File: src/rtl/systolic_seq_pkg.sv
// Shared definitions for the systolic MAC array sequencer: default sizes,
// FSM encoding and lane/matrix index helpers.
package systolic_seq_pkg;

   localparam int N_DEF       = 2;
   localparam int DW_DEF      = 16;
   localparam int RW_DEF      = 32;
   localparam int CAP_LAT_DEF = 2;

   typedef enum logic [2:0] {
      S_IDLE  = 3'd0,
      S_CLEAR = 3'd1,
      S_FEED  = 3'd2,
      S_DRAIN = 3'd3,
      S_DONE  = 3'd4
   } state_t;

   // Low bit of lane `lane` in a bus packed from `w`-bit lanes.
   function automatic int lane_lo(input int lane, input int w);
      return lane * w;
   endfunction

   // Row-major flat index of element (row, col) in an n x n matrix.
   function automatic int mat_idx(input int row, input int col, input int n);
      return row * n + col;
   endfunction

endpackage

File: src/rtl/systolic_skew_gen.sv
// Combinational skew mapping: feed step t plus the A/B files -> west/north lanes.
// West lane i carries A[i][t-i], north lane j carries B[t-j][j], zero outside the band.
module systolic_skew_gen
   import systolic_seq_pkg::*;
#(
   parameter int N  = N_DEF,
   parameter int DW = DW_DEF,
   parameter int TW = 4
) (
   input  logic [TW-1:0]     t,
   input  logic [N*N*DW-1:0] a_mat,
   input  logic [N*N*DW-1:0] b_mat,
   output logic [N*DW-1:0]   a_lanes,
   output logic [N*DW-1:0]   b_lanes
);

   always_comb begin
      int k;
      a_lanes = '0;
      b_lanes = '0;
      k       = 0;
      for (int i = 0; i < N; i++) begin
         k = int'(t) - i;
         if (k >= 0 && k < N) begin
            a_lanes[lane_lo(i, DW) +: DW] = a_mat[lane_lo(mat_idx(i, k, N), DW) +: DW];
            b_lanes[lane_lo(i, DW) +: DW] = b_mat[lane_lo(mat_idx(k, i, N), DW) +: DW];
         end
      end
   end

endmodule

File: src/rtl/systolic_seq.sv
// Job sequencer for an N x N output-stationary MAC array: holds A/B, clears the
// array, drives skewed feeds and captures the south result bus into C.
module systolic_seq
   import systolic_seq_pkg::*;
#(
   parameter int N       = N_DEF,
   parameter int DW      = DW_DEF,
   parameter int RW      = RW_DEF,
   parameter int CAP_LAT = CAP_LAT_DEF,
   localparam int AW     = (N * N > 1) ? $clog2(N * N) : 1
) (
   input  logic            clk,
   input  logic            rst,
   input  logic            wr_en,
   input  logic            wr_sel,
   input  logic [AW-1:0]   wr_addr,
   input  logic [DW-1:0]   wr_data,
   input  logic            start,
   output logic            busy,
   output logic            done,
   input  logic [AW-1:0]   rd_addr,
   output logic [RW-1:0]   rd_data,
   output logic            array_clr,
   output logic            feed_valid,
   output logic [N*DW-1:0] a_feed,
   output logic [N*DW-1:0] b_feed,
   input  logic [N*RW-1:0] res_in,
   output state_t          dbg_state
);

   localparam int FEED_LAST = 2 * N - 2;
   localparam int T_LAST    = CAP_LAT + 2 * N - 2;
   localparam int TW        = $clog2(T_LAST + 2);
   localparam logic [TW-1:0] FEED_LAST_T = TW'(FEED_LAST);
   localparam logic [TW-1:0] T_LAST_T    = TW'(T_LAST);
   localparam logic          SKIP_DRAIN  = (T_LAST <= FEED_LAST);

   state_t              state, next_state;
   logic [TW-1:0]       t, t_next;
   logic [N*N*DW-1:0]   a_mat, b_mat;
   logic [RW-1:0]       c_mem [N*N];
   logic [N*DW-1:0]     skew_a, skew_b;
   logic [N-1:0]        cap_hit;
   logic [AW-1:0]       cap_idx [N];

   // Handshake: start is a one-cycle request honoured only in IDLE; the job is
   // acknowledged by busy from the next cycle and closed by a single done pulse.
   assign dbg_state  = state;
   assign busy       = (state == S_CLEAR) || (state == S_FEED) || (state == S_DRAIN);
   assign done       = (state == S_DONE);
   assign feed_valid = (state == S_FEED);
   assign array_clr  = rst || (state == S_CLEAR);
   assign rd_data    = c_mem[rd_addr];

   always_ff @(posedge clk) begin
      if (rst) begin
         state <= S_IDLE;
         t     <= '0;
      end else begin
         state <= next_state;
         t     <= t_next;
      end
   end

   always_comb begin
      next_state = state;
      t_next     = t;
      case (state)
         S_IDLE:  if (start) next_state = S_CLEAR;
         S_CLEAR: begin
            next_state = S_FEED;
            t_next     = '0;
         end
         S_FEED: begin
            t_next = t + 1'b1;
            if (t == FEED_LAST_T) next_state = SKIP_DRAIN ? S_DONE : S_DRAIN;
         end
         S_DRAIN: begin
            t_next = t + 1'b1;
            if (t == T_LAST_T) next_state = S_DONE;
         end
         S_DONE:  next_state = S_IDLE;
         default: next_state = S_IDLE;
      endcase
   end

   // Operand files are writable only while idle so a running job sees stable data.
   always_ff @(posedge clk) begin
      if (rst) begin
         a_mat <= '0;
         b_mat <= '0;
      end else if (state == S_IDLE && wr_en) begin
         if (!wr_sel) a_mat[lane_lo(int'(wr_addr), DW) +: DW] <= wr_data;
         else         b_mat[lane_lo(int'(wr_addr), DW) +: DW] <= wr_data;
      end
   end

   systolic_skew_gen #(
      .N  (N),
      .DW (DW),
      .TW (TW)
   ) u_skew (
      .t       (t_next),
      .a_mat   (a_mat),
      .b_mat   (b_mat),
      .a_lanes (skew_a),
      .b_lanes (skew_b)
   );

   // Feeds are computed one cycle ahead from t_next so step t lands in cycle t.
   always_ff @(posedge clk) begin
      if (rst) begin
         a_feed <= '0;
         b_feed <= '0;
      end else if (next_state == S_FEED) begin
         a_feed <= skew_a;
         b_feed <= skew_b;
      end else begin
         a_feed <= '0;
         b_feed <= '0;
      end
   end

   always_comb begin
      int k;
      cap_hit = '0;
      k       = 0;
      for (int j = 0; j < N; j++) begin
         cap_idx[j] = '0;
         k = int'(t) - CAP_LAT - j;
         if (k >= 0 && k < N) begin
            cap_hit[j] = 1'b1;
            cap_idx[j] = AW'(mat_idx(k, j, N));
         end
      end
   end

   always_ff @(posedge clk) begin
      if (rst || state == S_CLEAR) begin
         for (int e = 0; e < N * N; e++) c_mem[e] <= '0;
      end else if (state == S_FEED || state == S_DRAIN) begin
         for (int j = 0; j < N; j++) begin
            if (cap_hit[j]) c_mem[cap_idx[j]] <= res_in[lane_lo(j, RW) +: RW];
         end
      end
   end

endmodule

File: config.mk
export PLATFORM = asap7
export DESIGN_NAME = systolic_seq
export DESIGN_NICKNAME = d
export VERILOG_FILES = /design/src/rtl/systolic_seq_pkg.sv /design/src/rtl/systolic_skew_gen.sv /design/src/rtl/systolic_seq.sv
export SDC_FILE = /design/constraint.sdc
export NUM_CORES = 1
export LEC_CHECK = 0
export ABC_AREA = 1
export BUFFER_PORTS_ARGS = -buffer_cell BUFx4_ASAP7_75t_R
export CAP_MARGIN = 0
export CORE_MARGIN = 1
export CORE_UTILIZATION = 55
export CORNER = BC
export DETAILED_ROUTE_END_ITERATION = 16
export PLACE_DENSITY_LB_ADDON = 0.05
export SYNTH_ARGS = -nofsm -noshare
export SYNTH_HDL_FRONTEND = slang
export SYNTH_SLANG_ARGS = --single-unit
File: constraint.sdc
# times in ps, capacitances in fF
create_clock -name clk -period 630 [get_ports clk]
set_input_delay 189 -clock clk [delete_from_list [all_inputs] [get_ports clk]]
set_output_delay 189 -clock clk [all_outputs]
set_load 2 [all_outputs]
File: asap7_excerpts/config.mk
# From asap7/config.mk (excerpt)
# A value set with ?= is a default, which the design's own settings replace.
export DONT_USE_CELLS          = *x1p*_ASAP7* *xp*_ASAP7*
export DONT_USE_CELLS          += SDF* ICG*
export MIN_ROUTING_LAYER       ?= M2
export MIN_CLK_ROUTING_LAYER   ?= M4
export MAX_ROUTING_LAYER       ?= M7
File: asap7_excerpts/tech.lef
# From asap7/lef/asap7_tech_1x_201209.lef (excerpt)
LAYER M2
  TYPE ROUTING ;
  DIRECTION HORIZONTAL ;
  WIDTH 0.018 ;
  PITCH 0.045 0.036 ;
END M2
LAYER M3
  TYPE ROUTING ;
  DIRECTION VERTICAL ;
  PITCH 0.036 ;
  WIDTH 0.018 ;
END M3
LAYER M4
  TYPE ROUTING ;
  DIRECTION HORIZONTAL ;
  PITCH 0.048 ;
  WIDTH 0.024 ;
END M4
LAYER M5
  TYPE ROUTING ;
  DIRECTION VERTICAL ;
  PITCH 0.048 ;
  WIDTH 0.024 ;
END M5
LAYER M6
  TYPE ROUTING ;
  DIRECTION HORIZONTAL ;
  PITCH 0.064 ;
  WIDTH 0.032 ;
END M6
LAYER M7
  TYPE ROUTING ;
  DIRECTION VERTICAL ;
  PITCH 0.064 ;
  WIDTH 0.032 ;
  TYPE ROUTING ;
  DIRECTION VERTICAL ;
END M7
# From asap7/lef/asap7sc7p5t_28_R_1x_220121a.lef (excerpt)
SITE asap7sc7p5t
  CLASS CORE ;
  SIZE 0.054 BY 0.270 ;
END asap7sc7p5t
File: asap7_excerpts/setRC.tcl
# From asap7/setRC.tcl (excerpt)
# Resistance in kohm and capacitance in fF, per um of wire. Final timing uses extracted values instead.
set_layer_rc -layer M2 -resistance 4.62311E-02 -capacitance 1.84542E-01
set_layer_rc -layer M3 -resistance 3.63251E-02 -capacitance 1.53955E-01
set_layer_rc -layer M4 -resistance 2.03083E-02 -capacitance 1.89434E-01
set_layer_rc -layer M5 -resistance 1.93005E-02 -capacitance 1.71593E-01
set_layer_rc -layer M6 -resistance 1.18619E-02 -capacitance 1.76146E-01
set_layer_rc -layer M7 -resistance 1.25311E-02 -capacitance 1.47030E-01
set_wire_rc -signal -resistance 3.23151E-02 -capacitance 1.73323E-01
set_wire_rc -clock -resistance 5.13971E-02 -capacitance 1.44549E-01
File: asap7_excerpts/cells.lib
/* An excerpt, not the whole library; the values are those that the flow read. It holds, for a
   selection of cell families, the type with the most total area after synthesis of run 1. Some
   cells of the worst setup path after synthesis of run 1 are included. Delay tables are given for
   some arcs of that path, cut to the rows and columns near its slews and loads. Of an arc's
   conditions, only those that set its delay on the path are kept. The other tables are samples, cut
   to their first index points. All files have the units and conditions of the first. Other cells,
   attributes and tables are omitted. */
/* asap7/lib/NLDM/asap7sc7p5t_AO_RVT_FF_nldm_211120.lib.gz */
library (asap7sc7p5t_AO_RVT_FF_nldm_211120) {
  delay_model : table_lookup;
  capacitive_load_unit (1,ff);
  leakage_power_unit : "1pW";
  time_unit : "1ps";
  voltage_unit : "1V";
  input_threshold_pct_fall : 50;
  input_threshold_pct_rise : 50;
  nom_temperature : 0;
  nom_voltage : 0.77;
  output_threshold_pct_fall : 50;
  output_threshold_pct_rise : 50;
  slew_lower_threshold_pct_fall : 10;
  slew_lower_threshold_pct_rise : 10;
  slew_upper_threshold_pct_fall : 90;
  slew_upper_threshold_pct_rise : 90;
  operating_conditions (PVT_0P77V_0C) {
    process : 1;
    temperature : 0;
    voltage : 0.77;
  }
  lu_table_template (delay_template_7x7_x1) {
    variable_1 : input_net_transition;
    variable_2 : total_output_net_capacitance;
  }
  cell (AO21x1_ASAP7_75t_R) {
    area : 0.08748;
    pin (Y) {
      direction : output;
      function : "(A1 * A2) + (B)";
      max_capacitance : 46.08;
      timing () {
        related_pin : "A2";
        timing_sense : positive_unate;
        timing_type : combinational;
        cell_fall (delay_template_7x7_x1) {
          index_1 ("5, 10, 20");
          index_2 ("0.72, 1.44");
          values ( \
            "13.5205, 15.6911", \
            "14.8948, 17.0571", \
            "17.4909, 19.6835" \
          );
        }
      }
      timing () {
        related_pin : "B";
        timing_sense : positive_unate;
        timing_type : combinational;
        when : "(!A1 * A2)";
        cell_fall (delay_template_7x7_x1) {
          index_1 ("5, 10");
          index_2 ("0.72, 1.44");
          values ( \
            "14.9859, 17.1689", \
            "16.1007, 18.2854" \
          );
        }
      }
    }
    pin (A1) {
      direction : input;
      capacitance : 0.620008;
      rise_capacitance : 0.620008;
      fall_capacitance : 0.611597;
    }
    pin (A2) {
      direction : input;
      capacitance : 0.634173;
      rise_capacitance : 0.634173;
      fall_capacitance : 0.634001;
    }
    pin (B) {
      direction : input;
      capacitance : 0.634463;
      rise_capacitance : 0.626818;
      fall_capacitance : 0.634463;
    }
  }
  cell (AOI21x1_ASAP7_75t_R) {
    area : 0.11664;
    leakage_power () {
      value : 80.7926;
    }
    pin (Y) {
      direction : output;
      function : "(!A1 * !B) + (!A2 * !B)";
      max_capacitance : 23.04;
    }
    pin (A1) {
      direction : input;
      capacitance : 1.23979;
      rise_capacitance : 1.22328;
      fall_capacitance : 1.23979;
    }
    pin (A2) {
      direction : input;
      capacitance : 1.08977;
      rise_capacitance : 1.08884;
      fall_capacitance : 1.08977;
    }
    pin (B) {
      direction : input;
      capacitance : 1.24162;
      rise_capacitance : 1.24162;
      fall_capacitance : 1.23913;
    }
  }
}
/* asap7/lib/NLDM/asap7sc7p5t_INVBUF_RVT_FF_nldm_220122.lib.gz */
library (asap7sc7p5t_INVBUF_RVT_FF_nldm_211120) {
  lu_table_template (delay_template_7x7_x1) {
    variable_1 : input_net_transition;
    variable_2 : total_output_net_capacitance;
  }
  cell (BUFx2_ASAP7_75t_R) {
    area : 0.0729;
    pin (Y) {
      direction : output;
      function : "A";
      max_capacitance : 92.16;
      timing () {
        related_pin : "A";
        timing_sense : positive_unate;
        timing_type : combinational;
        cell_fall (delay_template_7x7_x1) {
          index_1 ("5, 10, 20");
          index_2 ("2.88, 5.76, 11.52");
          values ( \
            "15.6055, 19.421, 26.363", \
            "17.2451, 21.0313, 27.9712", \
            "20.3794, 24.1683, 31.066" \
          );
        }
      }
    }
    pin (A) {
      direction : input;
      capacitance : 0.577042;
      rise_capacitance : 0.577042;
      fall_capacitance : 0.576706;
    }
  }
  cell (INVx1_ASAP7_75t_R) {
    area : 0.04374;
    leakage_power () {
      value : 32.6162;
    }
    pin (Y) {
      direction : output;
      function : "!A";
      max_capacitance : 46.08;
    }
    pin (A) {
      direction : input;
      capacitance : 0.683716;
      rise_capacitance : 0.683678;
      fall_capacitance : 0.683716;
    }
  }
}
/* asap7/lib/NLDM/asap7sc7p5t_OA_RVT_FF_nldm_211120.lib.gz */
library (asap7sc7p5t_OA_RVT_FF_nldm_211120) {
  cell (OA21x2_ASAP7_75t_R) {
    area : 0.10206;
    leakage_power () {
      value : 118.393;
    }
    pin (Y) {
      direction : output;
      function : "(A1 * B) + (A2 * B)";
      max_capacitance : 92.16;
    }
    pin (A1) {
      direction : input;
      capacitance : 0.618357;
      rise_capacitance : 0.61012;
      fall_capacitance : 0.618357;
    }
    pin (A2) {
      direction : input;
      capacitance : 0.64849;
      rise_capacitance : 0.64849;
      fall_capacitance : 0.648421;
    }
    pin (B) {
      direction : input;
      capacitance : 0.636321;
      rise_capacitance : 0.636321;
      fall_capacitance : 0.629252;
    }
  }
}
/* asap7/lib/NLDM/asap7sc7p5t_SIMPLE_RVT_FF_nldm_211120.lib.gz */
library (asap7sc7p5t_SIMPLE_RVT_FF_nldm_250407) {
  lu_table_template (delay_template_7x7) {
    variable_1 : input_net_transition;
    variable_2 : total_output_net_capacitance;
  }
  cell (NAND2x1_ASAP7_75t_R) {
    area : 0.08748;
    pin (Y) {
      direction : output;
      function : "(!A) + (!B)";
      max_capacitance : 46.08;
      timing () {
        related_pin : "A";
        timing_sense : negative_unate;
        timing_type : combinational;
        cell_rise (delay_template_7x7) {
          index_1 ("5, 10");
          index_2 ("0.72, 1.44, 2.88");
          values ( \
            "7.75494, 9.7572, 13.6493", \
            "9.39398, 11.4082, 15.3268" \
          );
        }
      }
    }
    pin (A) {
      direction : input;
      capacitance : 1.07898;
      rise_capacitance : 1.07898;
      fall_capacitance : 1.04531;
    }
    pin (B) {
      direction : input;
      capacitance : 1.08055;
      rise_capacitance : 1.07894;
      fall_capacitance : 1.08055;
    }
  }
}
/* asap7/lib/NLDM/asap7sc7p5t_SEQ_RVT_FF_nldm_220123.lib */
library (asap7sc7p5t_SEQ_RVT_FF_nldm_220123) {
  power_lut_template (passive_power_template_7x1) {
    variable_1 : input_transition_time;
  }
  cell (DFFHQNx1_ASAP7_75t_R) {
    area : 0.2916;
    leakage_power () {
      value : 150.698;
    }
    pin (QN) {
      direction : output;
      function : "IQN";
      max_capacitance : 46.08;
    }
    pin (CLK) {
      direction : input;
      capacitance : 0.52201;
      rise_capacitance : 0.517449;
      fall_capacitance : 0.52201;
      internal_power () {
        when : "(!D * !QN)";
        fall_power (passive_power_template_7x1) {
          index_1 ("5, 10");
          values ( \
            "0.729938, 0.724046" \
          );
        }
      }
    }
    pin (D) {
      direction : input;
      capacitance : 0.62135;
      rise_capacitance : 0.62135;
      fall_capacitance : 0.619256;
    }
    ff (IQN,IQNN) {
      clocked_on : "CLK";
      next_state : "!D";
    }
  }
}
# Use of the excerpt's cells after synthesis of run 1
[synth_cells_by_type] lib_cell="DFFHQNx1" count=326 area_um2=95.062
[synth_cells_by_type] lib_cell="AOI21x1" count=196 area_um2=22.861
[synth_cells_by_type] lib_cell="OA21x2" count=176 area_um2=17.963
[synth_cells_by_type] lib_cell="AO21x1" count=145 area_um2=12.685
[synth_cells_by_type] lib_cell="INVx1" count=206 area_um2=9.010
[synth_cells_by_type] lib_cell="BUFx2" count=97 area_um2=7.071
[synth_cells_by_type] lib_cell="NAND2x1" count=68 area_um2=5.949
[synth_cells_by_type] lib_cell="types not in the excerpt (25)" count=360 area_um2=43.055
[synth_cells_by_type] lib_cell="all cells" count=1574 area_um2=213.655

# Worst setup path after synthesis of run 1, arc by arc
# No wires, ideal clock.
[synth_launch] path_type="input -> output" input_arrival_ps=189.0
[synth_arcs] lib_cell="BUFx2" pins="A->Y" edge_in_out="fall->fall" input_slew_ps=0.0 load_cap_fF=6.00 arc_delay_ps=18.1
[synth_arcs] lib_cell="BUFx2" pins="A->Y" edge_in_out="fall->fall" input_slew_ps=17.8 load_cap_fF=6.34 arc_delay_ps=24.2
[synth_arcs] lib_cell="AO21x1" pins="A2->Y" edge_in_out="fall->fall" input_slew_ps=18.8 load_cap_fF=0.63 arc_delay_ps=16.9
[synth_arcs] lib_cell="AO21x1" pins="B->Y" edge_in_out="fall->fall" input_slew_ps=7.0 load_cap_fF=1.05 arc_delay_ps=16.4
[synth_arcs] lib_cell="NAND2x1" pins="A->Y" edge_in_out="fall->rise" input_slew_ps=9.0 load_cap_fF=2.00 arc_delay_ps=12.6
[synth_capture] arrival_time_ps=277.2 t_required_ps=441.0 slack_ps=163.8

==> impl_metrics.json, run 1 <==
{
  "grt_pass1_vias": 12674,
  "min_to": "c_mem[0][19]$_DFFE_PP_",
  "num-nets-final": 1787,
  "clock_path_buffers": 3,
  "seqCellArea_sq_um": 95.06,
  "tns_ps": 0,
  "ant_nets": 0,
  "track_usage": 0.1136,
  "seqPwrFrac": 0.484,
  "finalHoldViolCount": 0,
  "cts_setup_buffers": 0,
  "drt-total-wl_mm": 4.486,
  "firstDrtPassIters": 4,
  "dp_cells": 1802,
  "drive_above_1_share": 0.2976,
  "fin_crit_ps": 546.4,
  "die_area_sq_um": 471.3,
  "hold_start": "c_mem[0][19]$_DFFE_PP_",
  "leakagePower_nw": 143.6,
  "max-cap-violations": 0,
  "std_cell_rows": 72,
  "rsz0062_at_grt": "false",
  "vias_per_cell": 7.508,
  "p_sw_mw": 0.4216,
  "antennaDiodeCount": 0,
  "ir_drop_v": 0.002254,
  "tritoncts": "done",
  "p_int_mw": 1.258,
  "clkLatencyLatePin_ps": 73,
  "numPortBuffers": 191,
  "grt-ovfl-total": 0,
  "status": "completed",
  "cts_resized": 0,
  "r2r_slack_ps": 234,
  "finish.instance_area_sq_um": 239.1,
  "drc": 0,
  "tightest_slew_ps": 282.2,
  "boundaryPins": 192,
  "r2r_start": "dbg_state[2]$_SDFF_PP0_",
  "postCtsHoldBufs": 0,
  "hold_depth": 1,
  "fin_cells": 1871,
  "num_vias": 14047,
  "synth_cells": 1574,
  "cts_buffers": 38,
  "start_util": 0.5591,
  "min_path_type": "reg2reg",
  "hpwl_mm": 2.982,
  "p_per_area_nw_per_um2": 7023,
  "fp.dieW_um": 21.71,
  "fmax_mhz": 1830,
  "drt_iter0_drc": 194,
  "cp-end-kind": "output pin",
  "cts_num_sinks": 326,
  "multiInputGateArea_sq_um": 99.41,
  "synth_fp_nets": 1663,
  "r2r_cells": 8,
  "syn-cell-area_sq_um": 213.7,
  "r2r-end": "a_feed[23]$_SDFF_PP0_",
  "synth_cell_types": 32,
  "clockRootBuffer": "BUFx4",
  "path_max_fanout": 64,
  "grt_first_pass_wirelength_mm": 6.958,
  "synth_seq_area_share": 0.4449,
  "wl_per_cell_um": 2.398,
  "yosysWarnings": 1,
  "fin_util": 0.6258,
  "routabilityCongestion": 0.5511,
  "grt_max_degree": 86,
  "fp.coreArea_sq_um": 382.1,
  "nFillCells": 2036,
  "ys_seq_elements": 326,
  "cp-start-kind": "input pin",
  "max_slew_margin": 0.1181,
  "place_area_sq_um": 229.3,
  "path_clk_slew_ps": 13,
  "crit_type": "in2out",
  "fin_crit_sh": 0.8674,
  "finClkSkew_ps": 5.879,
  "combPwrFrac": 0.127,
  "area_growth_syn_to_layout_pct": 11.92,
  "cp_data_required_time_ps": 441,
  "maxSlewViolCount": 0,
  "worstPathArrival_ps": 357,
  "synth.avg_cell_area_sq_um": 0.1357,
  "p_sw_frac": 0.2511,
  "die_y_um": 21.71,
  "p_clk_frac": 0.389,
  "setup_viol": 0,
  "htreeDepth": 2
}
-- cells in the final DEF (no fill, tap or decap), types with 5 or more instances in the layout --
cell type  synthesis  layout
BUFx4              4     196
AOI211x1          16      16
AOI21x1          196     196
NOR2x2            11      11
BUFx3             16      11
NAND2x2            3       5
DFFHQNx1         326     326
NOR2x1            86      86
OA21x2           176     176
OAI21x1           20      20
BUFx2             97      13
AO32x1            32      32
BUFx8              0      33
BUFx6f             5       6
NAND2x1           68      66
OAI22x1           97      97
AO21x1           145     145
NOR3x1            17      17
INVx1            206     205
BUFx4f             1      13
OR2x2             33      33
-- power by group through the flow --
stage	logic, mW	registers, mW	clock network [mW]
6_report	0.214	0.812	0.653
5_1_grt	0.223	0.812	0.686
4_1_cts	0.214	0.812	0.660
3_5_place_dp	0.214	0.837	0
3_3_place_gp	0.213	0.836	0
2_1_floorplan	0.167	0.834	0
-- metrics by stage --
step / setup slack (ps) / hold slack [ps] / power (mW)
after detailed placement: 96.92 / 33.81 / 1.051
after global routing: 85.28 / 34.72 / 1.721
after floorplan: 163.8 / 32.65 / 1.001
after CTS: 96.78 / 33.99 / 1.686
final: 83.56 / 34.17 / 1.679
after global placement: 97.78 / 33.35 / 1.050
-- how the worst max path moves through the flow --
stage	cells past startpoint	to	start
floorplan	5	rd_data[10]	rd_addr[0]
global placement	7	rd_data[23]	rd_addr[1]
detailed placement	7	rd_data[23]	rd_addr[1]
CTS	7	rd_data[23]	rd_addr[1]
global route	6	rd_data[7]	rd_addr[0]
finish	6	rd_data[6]	rd_addr[0]
-- logic make-up (layout without fill, tap and decap cells) --
group	after synthesis	count (layout)	synth area share
AOI/OAI and AO/OA	684	684	0.3594
xor gates and xnor gates	2	2	0.001501
buffers and inverters	334	487	0.09035
DFF	326	326	0.4449
and+or+nand+nor	228	228	0.1039
-- critical path, stage by stage --
cell	delay [ps]
BUFx4	16
BUFx3	37
AO21x1	33
AO21x1	20
NAND2x1	11
BUFx4	19
-- cell type report --
cell class | count | share of cell area
timing repair buffer | 208 | 0.08920
sequential | 326 | 0.3975
clock buffer | 67 | 0.04036
multi-input combinational | 914 | 0.4157
tap | 144 | 0.01756
inverter | 210 | 0.03902
clock inverter | 2 | 0.0006097
-- flip-flops by register name (all words and copies together) (netlist names) --
register,flops
a_mat,64
b_feed,32
c_mem,128
t,3
b_mat,64
a_feed,32
dbg_state,3
-- routing by layer --
metal | routed length [um] | vias up | track usage
M7 | 0 | - | 0
M6 | 0 | 0 | 0
M1 | - | 5553 | -
M3 | 2080 | 706 | 0.2164
M4 | 383 | 148 | 0.02754
M2 | 1883 | 7640 | 0.2863
M5 | 139 | 0 | 0.02556
-- synth_stat cells --
library cell	n	share of area
BUFx6f	5	0.0034
OAI21x1	20	0.011
INVx5	1	0.00048
AND2x4	1	0.00068
NAND2x1	68	0.028
INVx2	2	0.00055
AND5x1	2	0.0011
OA21x2	176	0.084
INVx4	1	0.00041
INVx1	206	0.042
AOI21x1	196	0.11
BUFx4	4	0.0019
AO21x1	145	0.059
NOR2x1	86	0.035
AO32x1	32	0.017
XOR2x2	2	0.0015
NAND3x1	1	0.00075
BUFx3	16	0.0066
OAI22x1	97	0.066
OA211x2	1	0.00055
DFFHQNx1	326	0.44
NAND2x2	3	0.0020
OR2x2	33	0.014
BUFx12f	1	0.0012
NOR2x2	11	0.0075
BUFx2	97	0.033
AND3x1	3	0.0012
NOR3x1	17	0.013
AOI211x1	16	0.013
BUFx4f	1	0.00055
AND2x2	3	0.0012
AOI22x1	1	0.00068
(Power assumes the default switching activity.)
==> run 2: changes to the inputs <==
--- a/config.mk
+++ b/config.mk
@@ -8,7 +8,7 @@
 export ABC_AREA = 1
 export BUFFER_PORTS_ARGS = -buffer_cell BUFx4_ASAP7_75t_R
 export CAP_MARGIN = 0
-export CORE_MARGIN = 1
+export CORE_MARGIN = 3
 export CORE_UTILIZATION = 55
 export CORNER = BC
 export DETAILED_ROUTE_END_ITERATION = 16
==> run 2 against run 1 <==
Compared with the run above: non-clock buffer count shrank 1; clock-buffer cell count grew 4; final cell count grew 0.11%; cell area grew 0.30%; combinational power is essentially flat; fmax shrank 2.1%; clock skew shrank 1.3 ps; worst setup slack lost 12 ps.
==> impl_metrics.json, run 2 (synthesis results as in run 1) <==
{
  "fin_cells": 1873,
  "place_area_sq_um": 229.4,
  "antennaDiodeCount": 0,
  "fp.dieW_um": 25.71,
  "path_clk_slew_ps": 12,
  "drt-total-wl_mm": 4.913,
  "cts_num_sinks": 326,
  "path_max_fanout": 33,
  "cts_resized": 0,
  "crit_family": "buffers and inverters",
  "drt_iter0_drc": 261,
  "nFillCells": 2002,
  "regMostFlops": "c_mem",
  "clkLatencyLatePin_ps": 74,
  "fin_crit_ps": 558.0,
  "track_usage": 0.08645,
  "grt_first_pass_wirelength_mm": 7.379,
  "clockRootBuffer": "BUFx4",
  "num_vias": 14156,
  "status": "completed",
  "cp_data_required_time_ps": 441,
  "dp_cells": 1801,
  "finClkSkew_ps": 4.558,
  "die_y_um": 25.71,
  "fin_crit_sh": 0.8857,
  "tns_ps": 0,
  "tightest_slew_ps": 256.4,
  "wl_per_cell_um": 2.623,
  "wl_m4_um": 660,
  "ant_nets": 0,
  "drc": 0,
  "setup_viol": 0,
  "worstPathArrival_ps": 369,
  "firstDrtPassIters": 4,
  "htreeDepth": 2,
  "mostFrequentLayoutCells": "326 x DFFHQNx1, 205 x INVx1, 196 x AOI21x1, 196 x BUFx4, 176 x OA21x2",
  "routabilityCongestion": 0.5672,
  "critPathBufInv": 4,
  "finish.instance_area_sq_um": 239.8,
  "ir_drop_v": 0.003208,
  "largest_reg_flops": 128,
  "area_growth_syn_to_layout_pct": 12.26,
  "crit_type": "in2out",
  "final_common_cell": "DFFHQNx1",
  "max-cap-violations": 0,
  "rsz0062_at_grt": "false",
  "cp-start-kind": "input pin",
  "std_cell_rows": 72,
  "route.m3.wl_mm": 2.142,
  "crit_slowest_cell": "BUFx3",
  "num-nets-final": 1787,
  "leakagePower_nw": 144.3,
  "max_slew_margin": 0.1988,
  "cp-end-kind": "output pin",
  "m2Wirelength_mm": 1.900,
  "reg_top3": "c_mem x128, a_mat x64, b_mat x64",
  "die_area_sq_um": 661.0,
  "min_path_type": "reg2reg",
  "numPortBuffers": 191,
  "postCtsHoldBufs": 0,
  "boundaryPins": 192,
  "vias_per_cell": 7.558,
  "grt-ovfl-total": 0,
  "fp.coreArea_sq_um": 382.1,
  "maxSlewViolCount": 0,
  "clock_path_buffers": 3,
  "cts_setup_buffers": 0,
  "max_stage_delay_ps": 33,
  "fmax_mhz": 1792,
  "cts_buffers": 39,
  "fin_util": 0.6277,
  "post-place-ws_ps": 76.61,
  "start_util": 0.5591,
  "drive_above_1_share": 0.2984,
  "hpwl_mm": 3.376,
  "p_per_area_nw_per_um2": 7150,
  "grt_pass1_vias": 12632,
  "path_cells": "BUFx4 > INVx1 > BUFx3 > AO21x1 > AO21x1 > NAND2x1 > BUFx4",
  "finalHoldViolCount": 0,
  "fin_ws_ps": 72.04,
  "grt_max_degree": 75,
  "tritoncts": "done"
}
[run 2: changes by cell type in the layout (fill, tap and decap cells not counted)]
| cell | delta |
|---|---|
| BUFx3 | -1 |
| INVx3 | -1 |
| BUFx12f | +1 |
| BUFx12 | +3 |
| BUFx8 | +2 |
| BUFx4f | -5 |
| BUFx6f | -1 |
| BUFx2 | +4 |
[run 2: final cells by class]
cell class	instances	area, sq um	area share
flip-flops and latches	326	95.06	0.3964
clock inverters	1	0.07290	0.0003040
well taps	144	4.199	0.01751
clock buffers	71	10.41	0.04340
repair buffers	207	21.36	0.08906
inverters	210	9.331	0.03891
multi-input cells	914	99.41	0.4145
[run 2: worst register-to-register path: stages (launching register included)]
cell and delay (ps):
DFFHQNx1 67, OAI21x1 36, OAI21x1 76, INVx2 82
BUFx3 54, NAND2x1 79, AOI21x1 12, OAI21x1 13
AOI21x1 10
[run 2: final timing paths]
| path | from | end | slack, ps | depth (start not counted) |
|---|---|---|---|---|
| max | rd_addr[1] | rd_data[29] | 72 | 7 |
| min | c_mem[0][28]$_DFFE_PP_ | c_mem[0][28]$_DFFE_PP_ | 34 | 1 |
| max reg2reg | dbg_state[2]$_SDFF_PP0_ | a_feed[28]$_SDFF_PP0_ | 197 | 8 |
| min reg2reg | c_mem[0][28]$_DFFE_PP_ | c_mem[0][28]$_DFFE_PP_ | 34 | 1 |
[run 2: where the power goes]
| part | switching [mW] | internal, mW | total, mW |
|---|---|---|---|
| sequential | 0.0118 | 0.800 | 0.812 |
| clock | 0.282 | 0.408 | 0.690 |
| combinational | 0.130 | 0.0828 | 0.213 |
| total | 0.424 | 1.29 | 1.71 |
[run 2: per-stage QoR]
step | hold slack (ps) | power [mW]
finish | 33.91 | 1.715
global route | 34.91 | 1.756
CTS | 33.90 | 1.721
detailed placement | 33.71 | 1.050
global placement | 33.24 | 1.049
floorplan | 32.65 | 1.001
[run 2: routing by layer]
layer	part of all wire	GRT usage
M2	0.39	0.2000
M3	0.44	0.1567
M4	0.13	0.04357
M5	0.043	0.02367
M6	0	0
M7	0	0
==> run 3: changes to the inputs <==
--- a/config.mk
+++ b/config.mk
@@ -7,8 +7,8 @@
 export LEC_CHECK = 0
 export ABC_AREA = 1
 export BUFFER_PORTS_ARGS = -buffer_cell BUFx4_ASAP7_75t_R
-export CAP_MARGIN = 0
-export CORE_MARGIN = 3
+export CAP_MARGIN = 25
+export CORE_ASPECT_RATIO = 1.1
 export CORE_UTILIZATION = 55
 export CORNER = BC
 export DETAILED_ROUTE_END_ITERATION = 16
==> run 3 against run 2 <==
Compared with the run above: clock skew up 0.33 ps; sequential power about the same; sequential share of layout area increased by 0.11 points; total power decreased by 4.7%; critical path depth unchanged; fmax fell by 0.21%; non-clock buffer count increased by 3; flip-flop and latch count unchanged; via count shrank 0.68%; worst hold slack got worse by 0.13 ps; largest cell class unchanged; largest power group unchanged.
==> impl_metrics.json, run 3 (synthesis results as in run 1) <==
{
  "mostFrequentLayoutCells": "326 x DFFHQNx1, 205 x INVx1, 196 x AOI21x1, 196 x BUFx4, 176 x OA21x2",
  "die_area_sq_um": 471.4,
  "tritoncts": "done",
  "leakagePower_nw": 144.6,
  "grt_pass1_vias": 12812,
  "fin_crit_sh": 0.8875,
  "regMostFlops": "c_mem",
  "cts_setup_buffers": 0,
  "finClkSkew_ps": 4.889,
  "fmax_mhz": 1788,
  "ant_nets": 0,
  "drt-total-wl_mm": 4.508,
  "grt_first_pass_wirelength_mm": 6.975,
  "start_util": 0.5557,
  "hpwl_mm": 2.985,
  "tns_ps": 0,
  "p_int_mw": 1.224,
  "fp.dieW_um": 20.79,
  "final_common_cell": "DFFHQNx1",
  "whs_ps": 33.78,
  "cp_data_required_time_ps": 441,
  "path_max_fanout": 33,
  "worstPathArrival_ps": 370,
  "numPortBuffers": 191,
  "max-cap-violations": 0,
  "clkLatencyLatePin_ps": 72,
  "die_y_um": 22.67,
  "p_sw_mw": 0.4114,
  "cts_resized": 0,
  "maxSlewViolCount": 0,
  "wl_per_cell_um": 2.406,
  "drt_iter0_drc": 247,
  "track_usage": 0.1153,
  "status": "completed",
  "cp-end-kind": "output pin",
  "max_slew_margin": 0.1249,
  "rsz0062_at_grt": "false",
  "htreeDepth": 2,
  "seqPwrFrac": 0.497,
  "p_clk_frac": 0.372,
  "fin_crit_ps": 559.1,
  "largest_reg_flops": 128,
  "ir_drop_v": 0.001868,
  "p_per_area_nw_per_um2": 6835,
  "clockRootBuffer": "BUFx4",
  "setup_viol": 0,
  "clock_path_buffers": 3,
  "finish.instance_area_sq_um": 239.2,
  "combPwrFrac": 0.131,
  "crit_type": "in2out",
  "fp.coreArea_sq_um": 384.5,
  "firstDrtPassIters": 4,
  "fin_cells": 1874,
  "cts_buffers": 37,
  "num-nets-final": 1788,
  "cts_num_sinks": 326,
  "reg_top3": "c_mem x128, a_mat x64, b_mat x64",
  "vias_per_cell": 7.503,
  "finalHoldViolCount": 0,
  "num_vias": 14060,
  "boundaryPins": 192,
  "drc": 0,
  "min_path_type": "reg2reg",
  "place_area_sq_um": 229.8,
  "dp_cells": 1810,
  "cp-start-kind": "input pin",
  "grt_max_degree": 90,
  "tightest_slew_ps": 280.0,
  "std_cell_rows": 76,
  "p_sw_frac": 0.2516,
  "routabilityCongestion": 0.5589,
  "area_growth_syn_to_layout_pct": 11.96,
  "antennaDiodeCount": 0,
  "drive_above_1_share": 0.2956,
  "grt-ovfl-total": 0,
  "postCtsHoldBufs": 0,
  "path_clk_slew_ps": 12
}
## run 3: worst max-delay path, stage by stage
cell and delay (ps):
BUFx4 29, INVx1 29, BUFx3 32, AO21x1 24, AO21x1 17, NAND2x1 10, BUFx4 19
## run 3: final timing paths
kind	cells past startpoint	start	slack, ps	endpoint
worst max-delay path	7	rd_addr[1]	71	rd_data[23]
worst min-delay path	1	c_mem[0][16]$_DFFE_PP_	34	c_mem[0][16]$_DFFE_PP_
worst max register to register	7	dbg_state[1]$_SDFF_PP0_	254	a_feed[28]$_SDFF_PP0_
worst min register to register	1	c_mem[0][16]$_DFFE_PP_	34	c_mem[0][16]$_DFFE_PP_
## run 3: metrics by stage
stage	power [mW]	setup slack, ps	util
after global placement	1.048	81.21	0.5960
after floorplan	1.001	163.8	-
after global routing	1.675	65.97	0.6221
after CTS	1.642	76.60	0.6207
final	1.635	70.87	0.6221
after detailed placement	1.050	76.75	0.5977
## run 3: metal layers
metal,track usage,routed length [um]
M2,0.2704,1759
M3,0.2312,2138
M4,0.03627,474
M5,0.02460,135
M6,0,0
M7,0,0
## run 3: layout make-up
cell class | instances | area (sq um)
clock inverters | 1 | 0.07290
clock buffers | 61 | 8.777
well taps | 152 | 4.432
multi-input cells | 914 | 99.41
flip-flops and latches | 326 | 95.06
fillers | 2046 | 145.3
inverters | 210 | 9.331
repair buffers | 210 | 22.12
## run 3: power by group through the flow
stage / sequential [mW] / combinational [mW] / clock (mW)
after floorplan: 0.834 / 0.167 / 0
after global placement: 0.836 / 0.212 / 0
after detailed placement: 0.837 / 0.213 / 0
after CTS: 0.812 / 0.214 / 0.615
after global routing: 0.812 / 0.223 / 0.640
final: 0.812 / 0.214 / 0.609
